--- config.mk ---
export PLATFORM = asap7
export DESIGN_NAME = mcu_ctrl_fsm_flat
export DESIGN_NICKNAME = d
export VERILOG_FILES = /design/src/rtl/otter.sv /design/src/rtl/control_if.sv /design/src/rtl/ack_timer.sv /design/src/rtl/mcu_ctrl_fsm.sv /design/src/flat_wrapper.sv
export SDC_FILE = /design/constraint.sdc
export NUM_CORES = 1
export LEC_CHECK = 0
export ABC_AREA = 1
export CAP_MARGIN = 20
export CELL_PAD_IN_SITES_DETAIL_PLACEMENT = 1
export CELL_PAD_IN_SITES_GLOBAL_PLACEMENT = 1
export CORE_AREA = 0.8 0.8 6.3 6.5
export CORNER = WC
export CTS_CLUSTER_DIAMETER = 15
export DETAILED_ROUTE_END_ITERATION = 7
export DIE_AREA = 0 0 7.1 7.3
export DONT_BUFFER_PORTS = 1
export HOLD_SLACK_MARGIN = 12.0
export PLACE_DENSITY = 0.86
export SLEW_MARGIN = 20
export SYNTH_ARGS = -nofsm -noshare
export SYNTH_HDL_FRONTEND = slang
export SYNTH_SLANG_ARGS = --single-unit
--- constraint.sdc ---
# times in ps, capacitances in fF
create_clock -name clk -period 823 [get_ports clk]
set_clock_uncertainty 5 [all_clocks]
set_input_delay 123.45 -clock clk [delete_from_list [all_inputs] [get_ports clk]]
set_output_delay 123.45 -clock clk [all_outputs]
set_load 2 [all_outputs]
--- src/rtl/otter.sv ---
// Shared types and constants for the OTTER multicycle control path.
// State encoding, opcode constants and the execute-class helper.
package otter;

  typedef enum logic [2:0] {
    ST_INIT,
    ST_FETCH,
    ST_EXEC,
    ST_MEM_WAIT,
    ST_INTR,
    ST_HALT
  } fsm_state_t;

  typedef logic [6:0] opcode_t;

  localparam opcode_t OP_LOAD   = 7'b0000011;
  localparam opcode_t OP_STORE  = 7'b0100011;
  localparam opcode_t OP_BRANCH = 7'b1100011;
  localparam opcode_t OP_LUI    = 7'b0110111;
  localparam opcode_t OP_AUIPC  = 7'b0010111;
  localparam opcode_t OP_JAL    = 7'b1101111;
  localparam opcode_t OP_JALR   = 7'b1100111;
  localparam opcode_t OP_IMM    = 7'b0010011;
  localparam opcode_t OP_REG    = 7'b0110011;

  localparam int ACK_CNT_W  = 16;
  localparam int INIT_CNT_W = 8;

  typedef enum logic [2:0] {
    EX_ALU,
    EX_BRANCH,
    EX_LOAD,
    EX_STORE,
    EX_ILL
  } ex_class_t;

  function automatic ex_class_t op_class(
    input opcode_t op
  );
    ex_class_t c;
    c = EX_ILL;
    unique case (op)
      OP_LOAD:   c = EX_LOAD;
      OP_STORE:  c = EX_STORE;
      OP_BRANCH: c = EX_BRANCH;
      OP_LUI,
      OP_AUIPC,
      OP_JAL,
      OP_JALR,
      OP_IMM,
      OP_REG:    c = EX_ALU;
      default:   c = EX_ILL;
    endcase
    return c;
  endfunction

endpackage

--- src/rtl/control_if.sv ---
// Control bundle between the sequencer FSM and the decoder/datapath.
// The fsm side drives strobes; the dp side drives opcode and memory acks.
interface control_if;
  import otter::*;

  opcode_t    opcode;
  logic       imem_ack;
  logic       dmem_ack;
  logic       intr;
  logic       mie;
  logic       reset;
  logic       pc_we;
  logic       rf_we;
  logic       mem_we;
  logic       mem_re1;
  logic       mem_re2;
  logic       int_taken;
  logic       illegal;
  logic       bus_err;
  fsm_state_t state;

  modport fsm (
    input  opcode, imem_ack, dmem_ack,
    input  intr, mie,
    output reset, pc_we, rf_we, mem_we,
    output mem_re1, mem_re2,
    output int_taken, illegal, bus_err,
    output state
  );

  modport dp (
    output opcode, imem_ack, dmem_ack,
    output intr, mie,
    input  reset, pc_we, rf_we, mem_we,
    input  mem_re1, mem_re2,
    input  int_taken, illegal, bus_err,
    input  state
  );

endinterface

--- src/rtl/ack_timer.sv ---
// Load/count/expire counter used for init hold and ack timeout.
// Saturates at the limit so expired stays high until reloaded.
module ack_timer #(
  parameter int W = 16
) (
  input  logic         clk,
  input  logic         load,
  input  logic         en,
  input  logic [W-1:0] limit,
  output logic         expired
);

  logic [W-1:0] cnt_q;

  assign expired = (cnt_q == limit);

  always_ff @(posedge clk) begin
    if (load) begin
      cnt_q <= '0;
    end else if (en && !expired) begin
      cnt_q <= cnt_q + 1'b1;
    end
  end

endmodule

--- src/rtl/mcu_ctrl_fsm.sv ---
// OTTER multicycle control FSM with memory handshakes,
// masked interrupt entry and ack timeout halt.
module mcu_ctrl_fsm
  import otter::*;
#(
  parameter int INIT_CYCLES = 1,
  parameter int INTR_EN     = 1,
  parameter int ACK_TIMEOUT = 0
) (
  input logic   clk,
  input logic   rst,
  control_if.fsm ctl
);

  localparam logic [INIT_CNT_W-1:0] INIT_LIM =
    INIT_CNT_W'(INIT_CYCLES - 1);
  localparam int TO_LIM_I =
    (ACK_TIMEOUT > 0) ? ACK_TIMEOUT - 1 : 0;
  localparam logic [ACK_CNT_W-1:0] TO_LIM =
    ACK_CNT_W'(TO_LIM_I);
  localparam logic TO_ON = (ACK_TIMEOUT > 0);
  localparam logic IE_ON = (INTR_EN != 0);

  fsm_state_t state_q;
  fsm_state_t state_d;
  ex_class_t  ex_cls;

  logic is_load_q;
  logic bus_err_q;
  logic init_done;
  logic wait_exp;
  logic wait_clr;
  logic in_wait;
  logic ack;
  logic timeout;
  logic intr_req;
  logic ex_mem;

  logic o_reset;
  logic o_pc_we;
  logic o_rf_we;
  logic o_mem_we;
  logic o_re1;
  logic o_re2;
  logic o_int;
  logic o_ill;

  assign ex_cls   = op_class(ctl.opcode);
  assign ex_mem   = (ex_cls == EX_LOAD) ||
                    (ex_cls == EX_STORE);
  assign intr_req = IE_ON && ctl.intr && ctl.mie;
  assign in_wait  = (state_q == ST_FETCH) ||
                    (state_q == ST_MEM_WAIT);
  assign ack      = (state_q == ST_FETCH) ?
                    ctl.imem_ack : ctl.dmem_ack;
  assign timeout  = TO_ON && in_wait &&
                    wait_exp && !ack;
  assign wait_clr = rst || (state_d != state_q);

  ack_timer #(.W(INIT_CNT_W)) u_init_tmr (
    .clk     (clk),
    .load    (rst),
    .en      (state_q == ST_INIT),
    .limit   (INIT_LIM),
    .expired (init_done)
  );

  // Cleared on every state change, so each wait starts at zero.
  ack_timer #(.W(ACK_CNT_W)) u_wait_tmr (
    .clk     (clk),
    .load    (wait_clr),
    .en      (in_wait),
    .limit   (TO_LIM),
    .expired (wait_exp)
  );

  always_ff @(posedge clk) begin
    if (rst) begin
      state_q <= ST_INIT;
    end else begin
      state_q <= state_d;
    end
  end

  always_ff @(posedge clk) begin
    if (rst) begin
      is_load_q <= 1'b0;
      bus_err_q <= 1'b0;
    end else begin
      if (state_q == ST_EXEC) begin
        is_load_q <= (ex_cls == EX_LOAD);
      end
      if (timeout) begin
        bus_err_q <= 1'b1;
      end
    end
  end

  always_comb begin
    state_d = state_q;
    unique case (state_q)
      ST_INIT: begin
        if (init_done) state_d = ST_FETCH;
      end
      ST_FETCH: begin
        if (ctl.imem_ack)  state_d = ST_EXEC;
        else if (timeout)  state_d = ST_HALT;
      end
      ST_EXEC: begin
        if (ex_mem)        state_d = ST_MEM_WAIT;
        else if (intr_req) state_d = ST_INTR;
        else               state_d = ST_FETCH;
      end
      ST_MEM_WAIT: begin
        if (ctl.dmem_ack) begin
          state_d = intr_req ? ST_INTR : ST_FETCH;
        end else if (timeout) begin
          state_d = ST_HALT;
        end
      end
      ST_INTR: state_d = ST_FETCH;
      ST_HALT: state_d = ST_HALT;
      default: state_d = ST_INIT;
    endcase
  end

  always_comb begin
    o_reset  = 1'b0;
    o_pc_we  = 1'b0;
    o_rf_we  = 1'b0;
    o_mem_we = 1'b0;
    o_re1    = 1'b0;
    o_re2    = 1'b0;
    o_int    = 1'b0;
    o_ill    = 1'b0;
    if (rst) begin
      o_reset = 1'b1;
    end else begin
      unique case (state_q)
        ST_INIT:  o_reset = 1'b1;
        ST_FETCH: o_re1   = 1'b1;
        ST_EXEC: begin
          unique case (1'b1)
            ex_cls == EX_LOAD:   o_re2    = 1'b1;
            ex_cls == EX_STORE:  o_mem_we = 1'b1;
            ex_cls == EX_BRANCH: o_pc_we  = 1'b1;
            ex_cls == EX_ALU: begin
              o_pc_we = 1'b1;
              o_rf_we = 1'b1;
            end
            default: begin
              o_pc_we = 1'b1;
              o_ill   = 1'b1;
            end
          endcase
        end
        ST_MEM_WAIT: begin
          o_re2    = is_load_q;
          o_mem_we = !is_load_q;
          o_pc_we  = ctl.dmem_ack;
          o_rf_we  = ctl.dmem_ack && is_load_q;
        end
        ST_INTR: begin
          o_int   = 1'b1;
          o_pc_we = 1'b1;
        end
        default: ;
      endcase
    end
  end

  assign ctl.reset     = o_reset;
  assign ctl.pc_we     = o_pc_we;
  assign ctl.rf_we     = o_rf_we;
  assign ctl.mem_we    = o_mem_we;
  assign ctl.mem_re1   = o_re1;
  assign ctl.mem_re2   = o_re2;
  assign ctl.int_taken = o_int;
  assign ctl.illegal   = o_ill;
  assign ctl.bus_err   = bus_err_q && !rst;
  assign ctl.state     = rst ? ST_INIT : state_q;

endmodule

--- src/flat_wrapper.sv ---
// flat-port wrapper written by rule: the top's interface ports become plain ports
module mcu_ctrl_fsm_flat import otter::*;
#(
  parameter int INIT_CYCLES = 1,
  parameter int INTR_EN     = 1,
  parameter int ACK_TIMEOUT = 0
)
  (clk, rst, ctl_opcode, ctl_imem_ack, ctl_dmem_ack, ctl_intr, ctl_mie, ctl_reset, ctl_pc_we, ctl_rf_we, ctl_mem_we, ctl_mem_re1, ctl_mem_re2, ctl_int_taken, ctl_illegal, ctl_bus_err, ctl_state);
  control_if ctl_i ();
  input logic clk;
  input logic rst;
  input wire logic [$bits(ctl_i.opcode)-1:0] ctl_opcode;
  input wire logic [$bits(ctl_i.imem_ack)-1:0] ctl_imem_ack;
  input wire logic [$bits(ctl_i.dmem_ack)-1:0] ctl_dmem_ack;
  input wire logic [$bits(ctl_i.intr)-1:0] ctl_intr;
  input wire logic [$bits(ctl_i.mie)-1:0] ctl_mie;
  output wire logic [$bits(ctl_i.reset)-1:0] ctl_reset;
  output wire logic [$bits(ctl_i.pc_we)-1:0] ctl_pc_we;
  output wire logic [$bits(ctl_i.rf_we)-1:0] ctl_rf_we;
  output wire logic [$bits(ctl_i.mem_we)-1:0] ctl_mem_we;
  output wire logic [$bits(ctl_i.mem_re1)-1:0] ctl_mem_re1;
  output wire logic [$bits(ctl_i.mem_re2)-1:0] ctl_mem_re2;
  output wire logic [$bits(ctl_i.int_taken)-1:0] ctl_int_taken;
  output wire logic [$bits(ctl_i.illegal)-1:0] ctl_illegal;
  output wire logic [$bits(ctl_i.bus_err)-1:0] ctl_bus_err;
  output wire logic [$bits(ctl_i.state)-1:0] ctl_state;
  assign ctl_i.opcode = ctl_opcode;
  assign ctl_i.imem_ack = ctl_imem_ack;
  assign ctl_i.dmem_ack = ctl_dmem_ack;
  assign ctl_i.intr = ctl_intr;
  assign ctl_i.mie = ctl_mie;
  assign ctl_reset = ctl_i.reset;
  assign ctl_pc_we = ctl_i.pc_we;
  assign ctl_rf_we = ctl_i.rf_we;
  assign ctl_mem_we = ctl_i.mem_we;
  assign ctl_mem_re1 = ctl_i.mem_re1;
  assign ctl_mem_re2 = ctl_i.mem_re2;
  assign ctl_int_taken = ctl_i.int_taken;
  assign ctl_illegal = ctl_i.illegal;
  assign ctl_bus_err = ctl_i.bus_err;
  assign ctl_state = ctl_i.state;
  mcu_ctrl_fsm #(.INIT_CYCLES(INIT_CYCLES), .INTR_EN(INTR_EN), .ACK_TIMEOUT(ACK_TIMEOUT)) u_core (.clk(clk), .rst(rst), .ctl(ctl_i));
endmodule
--- asap7_excerpts/config.mk ---
# Some lines of asap7/config.mk
# The design's config.mk overrides what is set with ?=.
export DONT_USE_CELLS          = *x1p*_ASAP7* *xp*_ASAP7*
export DONT_USE_CELLS          += SDF* ICG*
export MIN_ROUTING_LAYER       ?= M2
export MIN_CLK_ROUTING_LAYER   ?= M4
export MAX_ROUTING_LAYER       ?= M7
--- asap7_excerpts/tech.lef ---
# Some lines of asap7/lef/asap7_tech_1x_201209.lef
LAYER M1
  TYPE ROUTING ;
  DIRECTION VERTICAL ;
  PITCH 0.036 ;
  WIDTH 0.018 ;
END M1
LAYER M2
  TYPE ROUTING ;
  DIRECTION HORIZONTAL ;
  WIDTH 0.018 ;
  PITCH 0.045 0.036 ;
END M2
LAYER M3
  TYPE ROUTING ;
  DIRECTION VERTICAL ;
  PITCH 0.036 ;
  WIDTH 0.018 ;
END M3
LAYER M4
  TYPE ROUTING ;
  DIRECTION HORIZONTAL ;
  PITCH 0.048 ;
  WIDTH 0.024 ;
END M4
LAYER M5
  TYPE ROUTING ;
  DIRECTION VERTICAL ;
  PITCH 0.048 ;
  WIDTH 0.024 ;
END M5
LAYER M6
  TYPE ROUTING ;
  DIRECTION HORIZONTAL ;
  PITCH 0.064 ;
  WIDTH 0.032 ;
END M6
LAYER M7
  TYPE ROUTING ;
  DIRECTION VERTICAL ;
  PITCH 0.064 ;
  WIDTH 0.032 ;
  TYPE ROUTING ;
  DIRECTION VERTICAL ;
END M7
# Some lines of asap7/lef/asap7sc7p5t_28_R_1x_220121a.lef
SITE asap7sc7p5t
  CLASS CORE ;
  SIZE 0.054 BY 0.270 ;
END asap7sc7p5t
--- asap7_excerpts/setRC.tcl ---
# Some lines of asap7/setRC.tcl
# kohm/um and fF/um, for estimates until the routed wires are extracted.
set_layer_rc -layer M2 -resistance 4.62311E-02 -capacitance 1.84542E-01
set_layer_rc -layer M3 -resistance 3.63251E-02 -capacitance 1.53955E-01
set_layer_rc -layer M4 -resistance 2.03083E-02 -capacitance 1.89434E-01
set_layer_rc -layer M5 -resistance 1.93005E-02 -capacitance 1.71593E-01
set_layer_rc -layer M6 -resistance 1.18619E-02 -capacitance 1.76146E-01
set_layer_rc -layer M7 -resistance 1.25311E-02 -capacitance 1.47030E-01
set_wire_rc -signal -resistance 3.23151E-02 -capacitance 1.73323E-01
set_wire_rc -clock -resistance 5.13971E-02 -capacitance 1.44549E-01
--- asap7_excerpts/cells.lib ---
/* Parts of the Liberty data used for synthesis and timing (excerpt, values as in the source).
   Cells: for some kinds of gate, the type with the most total area after synthesis (run 1). It also
   covers part of the worst setup path after synthesis (run 1). Some of that path's arcs have their
   delay table, in full. Units and nominal conditions, the same in each file, are given once. Other
   cells, attributes and tables are omitted. */
/* asap7/lib/NLDM/asap7sc7p5t_INVBUF_RVT_SS_nldm_220122.lib.gz */
library (asap7sc7p5t_INVBUF_RVT_SS_nldm_211120) {
  delay_model : table_lookup;
  capacitive_load_unit (1,ff);
  leakage_power_unit : "1pW";
  time_unit : "1ps";
  voltage_unit : "1V";
  input_threshold_pct_fall : 50;
  input_threshold_pct_rise : 50;
  nom_temperature : 100;
  nom_voltage : 0.63;
  output_threshold_pct_fall : 50;
  output_threshold_pct_rise : 50;
  slew_lower_threshold_pct_fall : 10;
  slew_lower_threshold_pct_rise : 10;
  slew_upper_threshold_pct_fall : 90;
  slew_upper_threshold_pct_rise : 90;
  operating_conditions (PVT_0P63V_100C) {
    process : 1;
    temperature : 100;
    voltage : 0.63;
  }
  lu_table_template (delay_template_7x7_x1) {
    variable_1 : input_net_transition;
    variable_2 : total_output_net_capacitance;
  }
  cell (BUFx6f_ASAP7_75t_R) {
    area : 0.1458;
    pin (Y) {
      direction : output;
      function : "A";
      timing () {
        related_pin : "A";
        timing_sense : positive_unate;
        timing_type : combinational;
        cell_fall (delay_template_7x7_x1) {
          index_1 ("5, 10, 20, 40, 80, 160, 320");
          index_2 ("2.88, 5.76, 11.52, 23.04, 46.08, 92.16, 184.32");
          values ( \
            "23.4347, 26.8166, 32.4494, 42.4492, 61.4884, 99.0754, 174.014", \
            "25.3251, 28.6431, 34.2268, 44.2316, 63.2571, 100.827, 175.808", \
            "28.8082, 32.1925, 37.8381, 47.8333, 66.8814, 104.484, 179.415", \
            "35.6888, 39.0962, 44.7122, 54.6717, 73.7153, 111.175, 186.126", \
            "45.8207, 49.4843, 55.4354, 65.6246, 84.6795, 122.125, 197.015", \
            "59.1864, 63.2342, 69.599, 80.1976, 99.4632, 136.81, 211.456", \
            "76.2117, 80.7925, 87.8708, 99.0524, 118.571, 156.154, 230.7" \
          );
        }
      }
    }
    pin (A) {
      direction : input;
      capacitance : 1.11924;
      rise_capacitance : 1.11924;
      fall_capacitance : 1.11802;
    }
  }
  cell (INVx3_ASAP7_75t_R) {
    area : 0.0729;
    pin (Y) {
      direction : output;
      function : "!A";
      timing () {
        related_pin : "A";
        timing_sense : negative_unate;
        timing_type : combinational;
        cell_rise (delay_template_7x7_x1) {
          index_1 ("5, 10, 20, 40, 80, 160, 320");
          index_2 ("1.44, 2.88, 5.76, 11.52, 23.04, 46.08, 92.16");
          values ( \
            "7.89883, 11.0951, 17.2875, 29.6614, 54.2702, 103.538, 201.881", \
            "9.6285, 12.7958, 19.0848, 31.4124, 56.0521, 105.197, 203.59", \
            "12.6526, 16.4988, 22.6516, 35.0887, 59.7013, 108.839, 207.188", \
            "16.6741, 22.0196, 30.0672, 42.6919, 67.225, 116.441, 214.339", \
            "21.7425, 29.1648, 40.5314, 56.9898, 82.3563, 130.745, 229.26", \
            "28.1855, 38.4913, 54.226, 77.2966, 110.864, 160.448, 259.1", \
            "36.462, 50.1739, 71.7124, 103.946, 150.707, 218.588, 320.473" \
          );
        }
      }
    }
    pin (A) {
      direction : input;
      capacitance : 1.64217;
      rise_capacitance : 1.64217;
      fall_capacitance : 1.6398;
    }
  }
}
/* asap7/lib/NLDM/asap7sc7p5t_SEQ_RVT_SS_nldm_220123.lib */
library (asap7sc7p5t_SEQ_RVT_SS_nldm_220123) {
  cell (DFFHQNx1_ASAP7_75t_R) {
    area : 0.2916;
    leakage_power () {
      value : 3148.24;
    }
    pin (QN) {
      direction : output;
      function : "IQN";
    }
    pin (CLK) {
      direction : input;
      capacitance : 0.446638;
      rise_capacitance : 0.446567;
      fall_capacitance : 0.446638;
    }
    pin (D) {
      direction : input;
      capacitance : 0.524726;
      rise_capacitance : 0.524726;
      fall_capacitance : 0.518657;
    }
    ff (IQN,IQNN) {
      clocked_on : "CLK";
      next_state : "!D";
    }
  }
}
/* asap7/lib/NLDM/asap7sc7p5t_SIMPLE_RVT_SS_nldm_211120.lib.gz */
library (asap7sc7p5t_SIMPLE_RVT_SS_nldm_211120) {
  cell (NAND2x1_ASAP7_75t_R) {
    area : 0.08748;
    leakage_power () {
      value : 1019.9;
    }
    pin (Y) {
      direction : output;
      function : "(!A) + (!B)";
    }
    pin (A) {
      direction : input;
      capacitance : 0.924899;
      rise_capacitance : 0.924899;
      fall_capacitance : 0.89242;
    }
    pin (B) {
      direction : input;
      capacitance : 0.924444;
      rise_capacitance : 0.924352;
      fall_capacitance : 0.924444;
    }
  }
  cell (NOR2x1_ASAP7_75t_R) {
    area : 0.08748;
    leakage_power () {
      value : 1352.53;
    }
    pin (Y) {
      direction : output;
      function : "(!A * !B)";
    }
    pin (A) {
      direction : input;
      capacitance : 0.940205;
      rise_capacitance : 0.913092;
      fall_capacitance : 0.940205;
    }
    pin (B) {
      direction : input;
      capacitance : 0.955654;
      rise_capacitance : 0.955654;
      fall_capacitance : 0.953931;
    }
  }
}
---- Use of the excerpt's cells after synthesis (run 1) ----
cells by type
  cell type                      count  total area (um2)
  DFFHQNx1                       12     3.499
  NAND2x1                        18     1.575
  NOR2x1                         16     1.400
  BUFx6f                         1      0.146
  INVx3                          1      0.073
  types not in the excerpt (19)  80     7.625
  all cells                      128    14.318

---- Worst setup path after synthesis (run 1), arc by arc ----
OpenSTA, ideal clock, no wires.
launch
  path kind ............................... register to output
  clock arrival at the launching flip-flop .. 0.0 ps
arcs
  cell type  timing arc  edges         input transition (ps)  load capacitance (fF)  cell delay (ps)
  DFFHQNx1   CLK to QN   rise to fall  0.0                    1.12                   71.7
  BUFx6f     A to Y      fall to fall  35.8                   8.92                   40.8
  INVx3      A to Y      fall to rise  22.6                   3.99                   19.7
  AND3x1     A to Y      rise to rise  24.7                   2.67                   52.4
  INVx1      A to Y      rise to fall  48.0                   3.40                   37.0
  NOR2x1     A to Y      fall to rise  43.1                   1.33                   27.5
  AO21x1     A1 to Y     rise to rise  32.7                   0.49                   29.3
  AND2x2     B to Y      rise to rise  14.7                   2.00                   33.4
at the end point
  arrival ................................. 311.6 ps
  data required time ...................... 694.5 ps
  path slack .............................. 382.9 ps

==> results.yml, run 1 <==
logic_synthesis:
  ys_types: 24
  synthesis.nets: 141
  ys_seq_area_frac: 0.2444
  synth_area_leaders: "DFFHQNx1, NAND2x1, NOR2x1"
  yosys_warnings: 1
  yosys.area.top_type_share: 0.2444
  synth_area_per_cell_um2: 0.1119
  yosys.area.top_type: "DFFHQNx1"
  syn_area_um2: 14.32
  ys_seq_elements: 12
  syn_inst: 128
sta:
  tightest_slew_ps: 169.0
  fin_crit_sh: 0.7036
  slew_viol_final: 0
  final_hold_viol_count: 0
  min_period_ps: 579.0
  tns_ps: 0
  relSlewSlack: 0.4719
  rsz0062_at_grt: "no"
  fmax_mhz: 1727
  finalSetupViolCount: 0
placed_design:
  gp_congestion: 0.5028
  portBuffers: 0
  dp_hpwl_um: 215.1
floorplan:
  die_height_um: 7.300
  die_area_um2: 51.83
  num_rows: 21
  core_um2: 30.92
  die_w_um: 7.100
  pin_count: 25
  initial_core_util: 0.4630
clock_tree:
  clockBufferDepth: 2
  cts_setup_buffers: 0
  cts_num_sinks: 12
  cts_resized: 0
  htreeDepth: 1
  cts_tree: "built"
  clk_pin_slew_ps: 39
  cts_buffers: 3
  cts_root_buf: "BUFx2"
  clk_latency_ps: 63
  ctsHoldBuffers: 0
setup_path:
  reg2reg_from: "u_core.state_q[1]"
  crit_arrival_ps: 451
  worstPathRequired_ps: 695
  cp-end-kind: "output port"
  start_kind: "flop"
  cp_max_fo: 9
  startpoint: "u_core.state_q[1]"
  crit_type: "flop to output port"
final_layout:
  drive_gt1_frac: 0.1654
  syn_to_final_growth_pct: 7.634
  final_cell_mix: "INVx1, NAND2x1, NOR2x1"
  diodes: 0
  nets: 141
flow_run:
  max-cap-violations: 0
global_route:
  grt_pass1_wl_um: 443
  grt-ovfl-total: 0
  grt_pass1_vias: 1062
  grt_max_degree: 13
  grt.total_usage: 0.06824
route:
  via_per_inst: 5.692
  ant_nets: 0
  wl_per_cell_um: 1.538
  drtIter0Drc: 14
  drt_wl_total_um: 260
  drc: 0
  vias: 962
  first_pass_iters: 2
pwr:
  power_mw: 0.03638
  ir_worst_vdd_mv: 1.237
  p_leak_nw: 170.5
  p_per_area_mw_per_mm2: 2361
outcome:
  status: "finished, final reports clean"
worst_hold_path:
  hp-start: "rst"
  hp-class: "input pin to flop"
## flip-flops by register name, summed over array words and instances, names as in the netlist
signal,count
u_core.is_load_q,1
u_core.state_q,3
u_core.u_init_tmr.cnt_q,8
## kinds of logic (layout without fill, tap and decap cells)
logic type	count (synthesis)	count (layout)	synth area share
and+or+nand+nor	65	65	0.4450
AOI/OAI and AO/OA	25	25	0.2108
buffers and inverters	25	24	0.09674
DFF	12	12	0.2444
other	1	1	0.003055
## worst max-delay path, stage by stage (launching register included)
cell	delay [ps]
DFFHQNx1	150
INVx3	43
AND3x1	45
INVx1	41
NOR2x1	35
AO21x1	38
AND2x2	34
## final cells by class
class                           count  area, um^2
Tie cell                            1     0.04374
Sequential cell                    12       3.499
Fill cell                         244       15.51
Tap cell                           42       1.225
Clock buffer                        4      0.3353
Multi-Input combinational cell     90       9.390
Inverter                           20      0.9185
## synth_stat cells
| cell | number |
|---|---|
| INVx1 | 18 |
| NAND2x1 | 18 |
| NOR2x1 | 16 |
| DFFHQNx1 | 12 |
| AND3x1 | 11 |
| AOI21x1 | 9 |
| AND2x2 | 7 |
| OAI21x1 | 6 |
| NAND3x1 | 4 |
| OR3x1 | 4 |
| AOI211x1 | 3 |
| NOR2x2 | 3 |
| OA21x2 | 3 |
| AO21x1 | 2 |
| BUFx2 | 2 |
| BUFx3 | 2 |
| AND4x1 | 1 |
| BUFx6f | 1 |
| INVx2 | 1 |
| INVx3 | 1 |
| NAND3x2 | 1 |
| OA211x2 | 1 |
| OAI22x1 | 1 |
| TIELOx1 | 1 |
## path summary, 6_finish.rpt
path                           endpoint  slack, ps  depth (start not counted)
min reg2reg  u_core.u_init_tmr.cnt_q[5]         99                          1
min                    u_core.is_load_q         36                          1
max reg2reg  u_core.u_init_tmr.cnt_q[4]        393                          5
max                          ctl_mem_we        244                          6
## routing by layer
| layer | vias up | wire length, um | GRT usage | part of all wire |
|---|---|---|---|---|
| M1 | 405 | - | - | - |
| M2 | 499 | 87 | 0.1189 | 0.33 |
| M3 | 43 | 133 | 0.1541 | 0.51 |
| M4 | 15 | 26 | 0.02944 | 0.10 |
| M5 | 0 | 13 | 0.02931 | 0.050 |
| M6 | 0 | 0 | 0 | 0 |
| M7 | - | 0 | 0 | 0 |
## power breakdown
group	internal [mW]	total, mW	switching [mW]
combinational	0.00400	0.0107	0.00652
sequential	0.0145	0.0163	0.00177
clock	0.00463	0.00942	0.00478
## metrics by stage
| stage | hold slack, ps | cells | setup WS (ps) | util | cell area (um^2) |
|---|---|---|---|---|---|
| after floorplan | 93.23 | 128 | 382.9 | - | 14.32 |
| after global placement | 95.93 | 165 | 327.9 | 0.4875 | 15.08 |
| after detailed placement | 99.19 | 165 | 318.0 | 0.4875 | 15.08 |
| after CTS | 35.34 | 169 | 241.2 | 0.4984 | 15.41 |
| after global routing | 31.99 | 169 | 224.4 | 0.4984 | 15.41 |
| final | 36.30 | 169 | 244.0 | 0.4984 | 15.41 |
No activity file was read; power rests on OpenSTA's default activity.
==> inputs of run 2 (changes only) <==
CORE_AREA = 0.8 0.8 6.5 6.7   (was 0.8 0.8 6.3 6.5)
DIE_AREA = 0 0 7.3 7.5   (was 0 0 7.1 7.3)
PLACE_DENSITY = 0.81   (was 0.86)
clock period = 600 ps   (was 823 ps; I/O delays follow)
==> run 2 against run 1 <==
  * Total power is 39% higher
  * Register-to-register slack got worse by 210 ps
  * Clock power grew 41%
  * Highest routed layer unchanged
  * Global-route usage is 0.61 points lower
==> results.yml, run 2 (synthesis results as in run 1) <==
global_route:
  grt-ovfl-total: 0
  grt.total_usage: 0.06211
  grt_max_degree: 13
  grt_pass1_vias: 967
  grt_pass1_wl_um: 423
route:
  ant_nets: 0
  first_pass_iters: 1
  via_per_inst: 6.053
  vias: 1035
  wl_per_cell_um: 1.485
  drc: 0
  drt_wl_total_um: 254
  drtIter0Drc: 0
placed_design:
  dp.cells: 166
  place_area_um2: 15.15
  portBuffers: 0
  dp_hpwl_um: 203.3
  gp_congestion: 0.4830
final_layout:
  fin_area_um2: 15.56
  final_cell_mix: "INVx1, NAND2x1, NOR2x1"
  nets: 143
  drive_gt1_frac: 0.1783
  diodes: 0
  top_register: "u_core.u_init_tmr.cnt_q"
  largest_register_ffs: 8
  top_regs: "u_core.u_init_tmr.cnt_q (8), u_core.state_q (3), u_core.is_load_q (1)"
  stdcell_count: 171
  n_fill_cell: 240
  utilization: 0.4839
  syn_to_final_growth_pct: 8.653
clock_tree:
  cts_buffers: 3
  cts_tree: "built"
  cts_setup_buffers: 0
  ctsHoldBuffers: 1
  cts_num_sinks: 12
  clockBufferDepth: 2
  cts_root_buf: "BUFx2"
  cts_resized: 0
  htreeDepth: 1
  clk_latency_ps: 63
  clk_pin_slew_ps: 39
setup_path:
  reg2reg_from: "u_core.state_q[1]"
  worstPathRequired_ps: 505
  cp-end-kind: "output port"
  crit_type: "flop to output port"
  start_kind: "flop"
  startpoint: "u_core.state_q[2]"
  cp_max_fo: 6
  crit_arrival_ps: 408
sta:
  slew_viol_final: 0
  final_hold_viol_count: 0
  fmax_mhz: 1986
  relSlewSlack: 0.4599
  tns_ps: 0
  rsz0062_at_grt: "no"
  finalSetupViolCount: 0
  min_period_ps: 503.4
  tightest_slew_ps: 172.8
  fin_crit_sh: 0.8391
flow_run:
  max-cap-violations: 0
pwr:
  power_mw: 0.05057
  p_leak_nw: 172.6
  ir_worst_vdd_mv: 2.020
  p_per_area_mw_per_mm2: 3251
outcome:
  status: "finished, final reports clean"
worst_hold_path:
  hp-class: "input pin to flop"
  hp-start: "ctl_opcode[5]"
floorplan:
  num_rows: 21
  die_area_um2: 54.75
  pin_count: 25
  initial_core_util: 0.4454
  die_w_um: 7.300
  die_height_um: 7.500
  core_um2: 32.15
==> run 2: path summary, 6_finish.rpt <==
check                                    end  slack [ps]  cells past startpoint
setup / recovery                  ctl_mem_we          97                      6
hold reg to reg   u_core.u_init_tmr.cnt_q[5]          99                      1
setup reg to reg  u_core.u_init_tmr.cnt_q[4]         186                      6
hold / removal              u_core.is_load_q          39                      2
==> run 2: area by class of cell <==
class | count | area [um^2] | area share
Inverter | 20 | 0.9185 | 0.05904
Tie cell | 1 | 0.04374 | 0.002812
Timing Repair Buffer | 2 | 0.1458 | 0.009372
Multi-Input combinational cell | 90 | 9.390 | 0.6036
Tap cell | 42 | 1.225 | 0.07873
Sequential cell | 12 | 3.499 | 0.2249
Clock buffer | 4 | 0.3353 | 0.02156
==> run 2: metal layers <==
metal	up-vias	wire, um	global-route usage
M1	409	-	-
M2	558	103	0.1368
M3	52	111	0.1081
M4	16	24	0.02470
M5	0	15	0.03914
M6	0	0	0
M7	-	0	0
==> run 2: metrics by stage <==
stage / setup slack [ps] / hold WS [ps]
4_1_cts: 94.81 / 36.45
6_report: 96.56 / 38.77
5_1_grt: 76.06 / 34.80
3_3_place_gp: 181.7 / 77.29
3_5_place_dp: 174.3 / 77.53
2_1_floorplan: 193.4 / 93.23
==> run 2: worst max-delay path, stage by stage, from the launching register on <==
cell	delay (ps)
DFFHQNx1	122
INVx1	31
NOR2x1	40
NAND2x1	57
NOR2x1	26
AO21x1	35
AND2x2	34
==> run 2: power breakdown <==
group	leakage (nW)	internal (mW)	switching, mW	total [mW]
Clock	4.71	0.00635	0.00696	0.0133
Sequential	30.7	0.0199	0.00144	0.0213
Combinational	137	0.00572	0.0100	0.0159
Total	173	0.0319	0.0184	0.0506
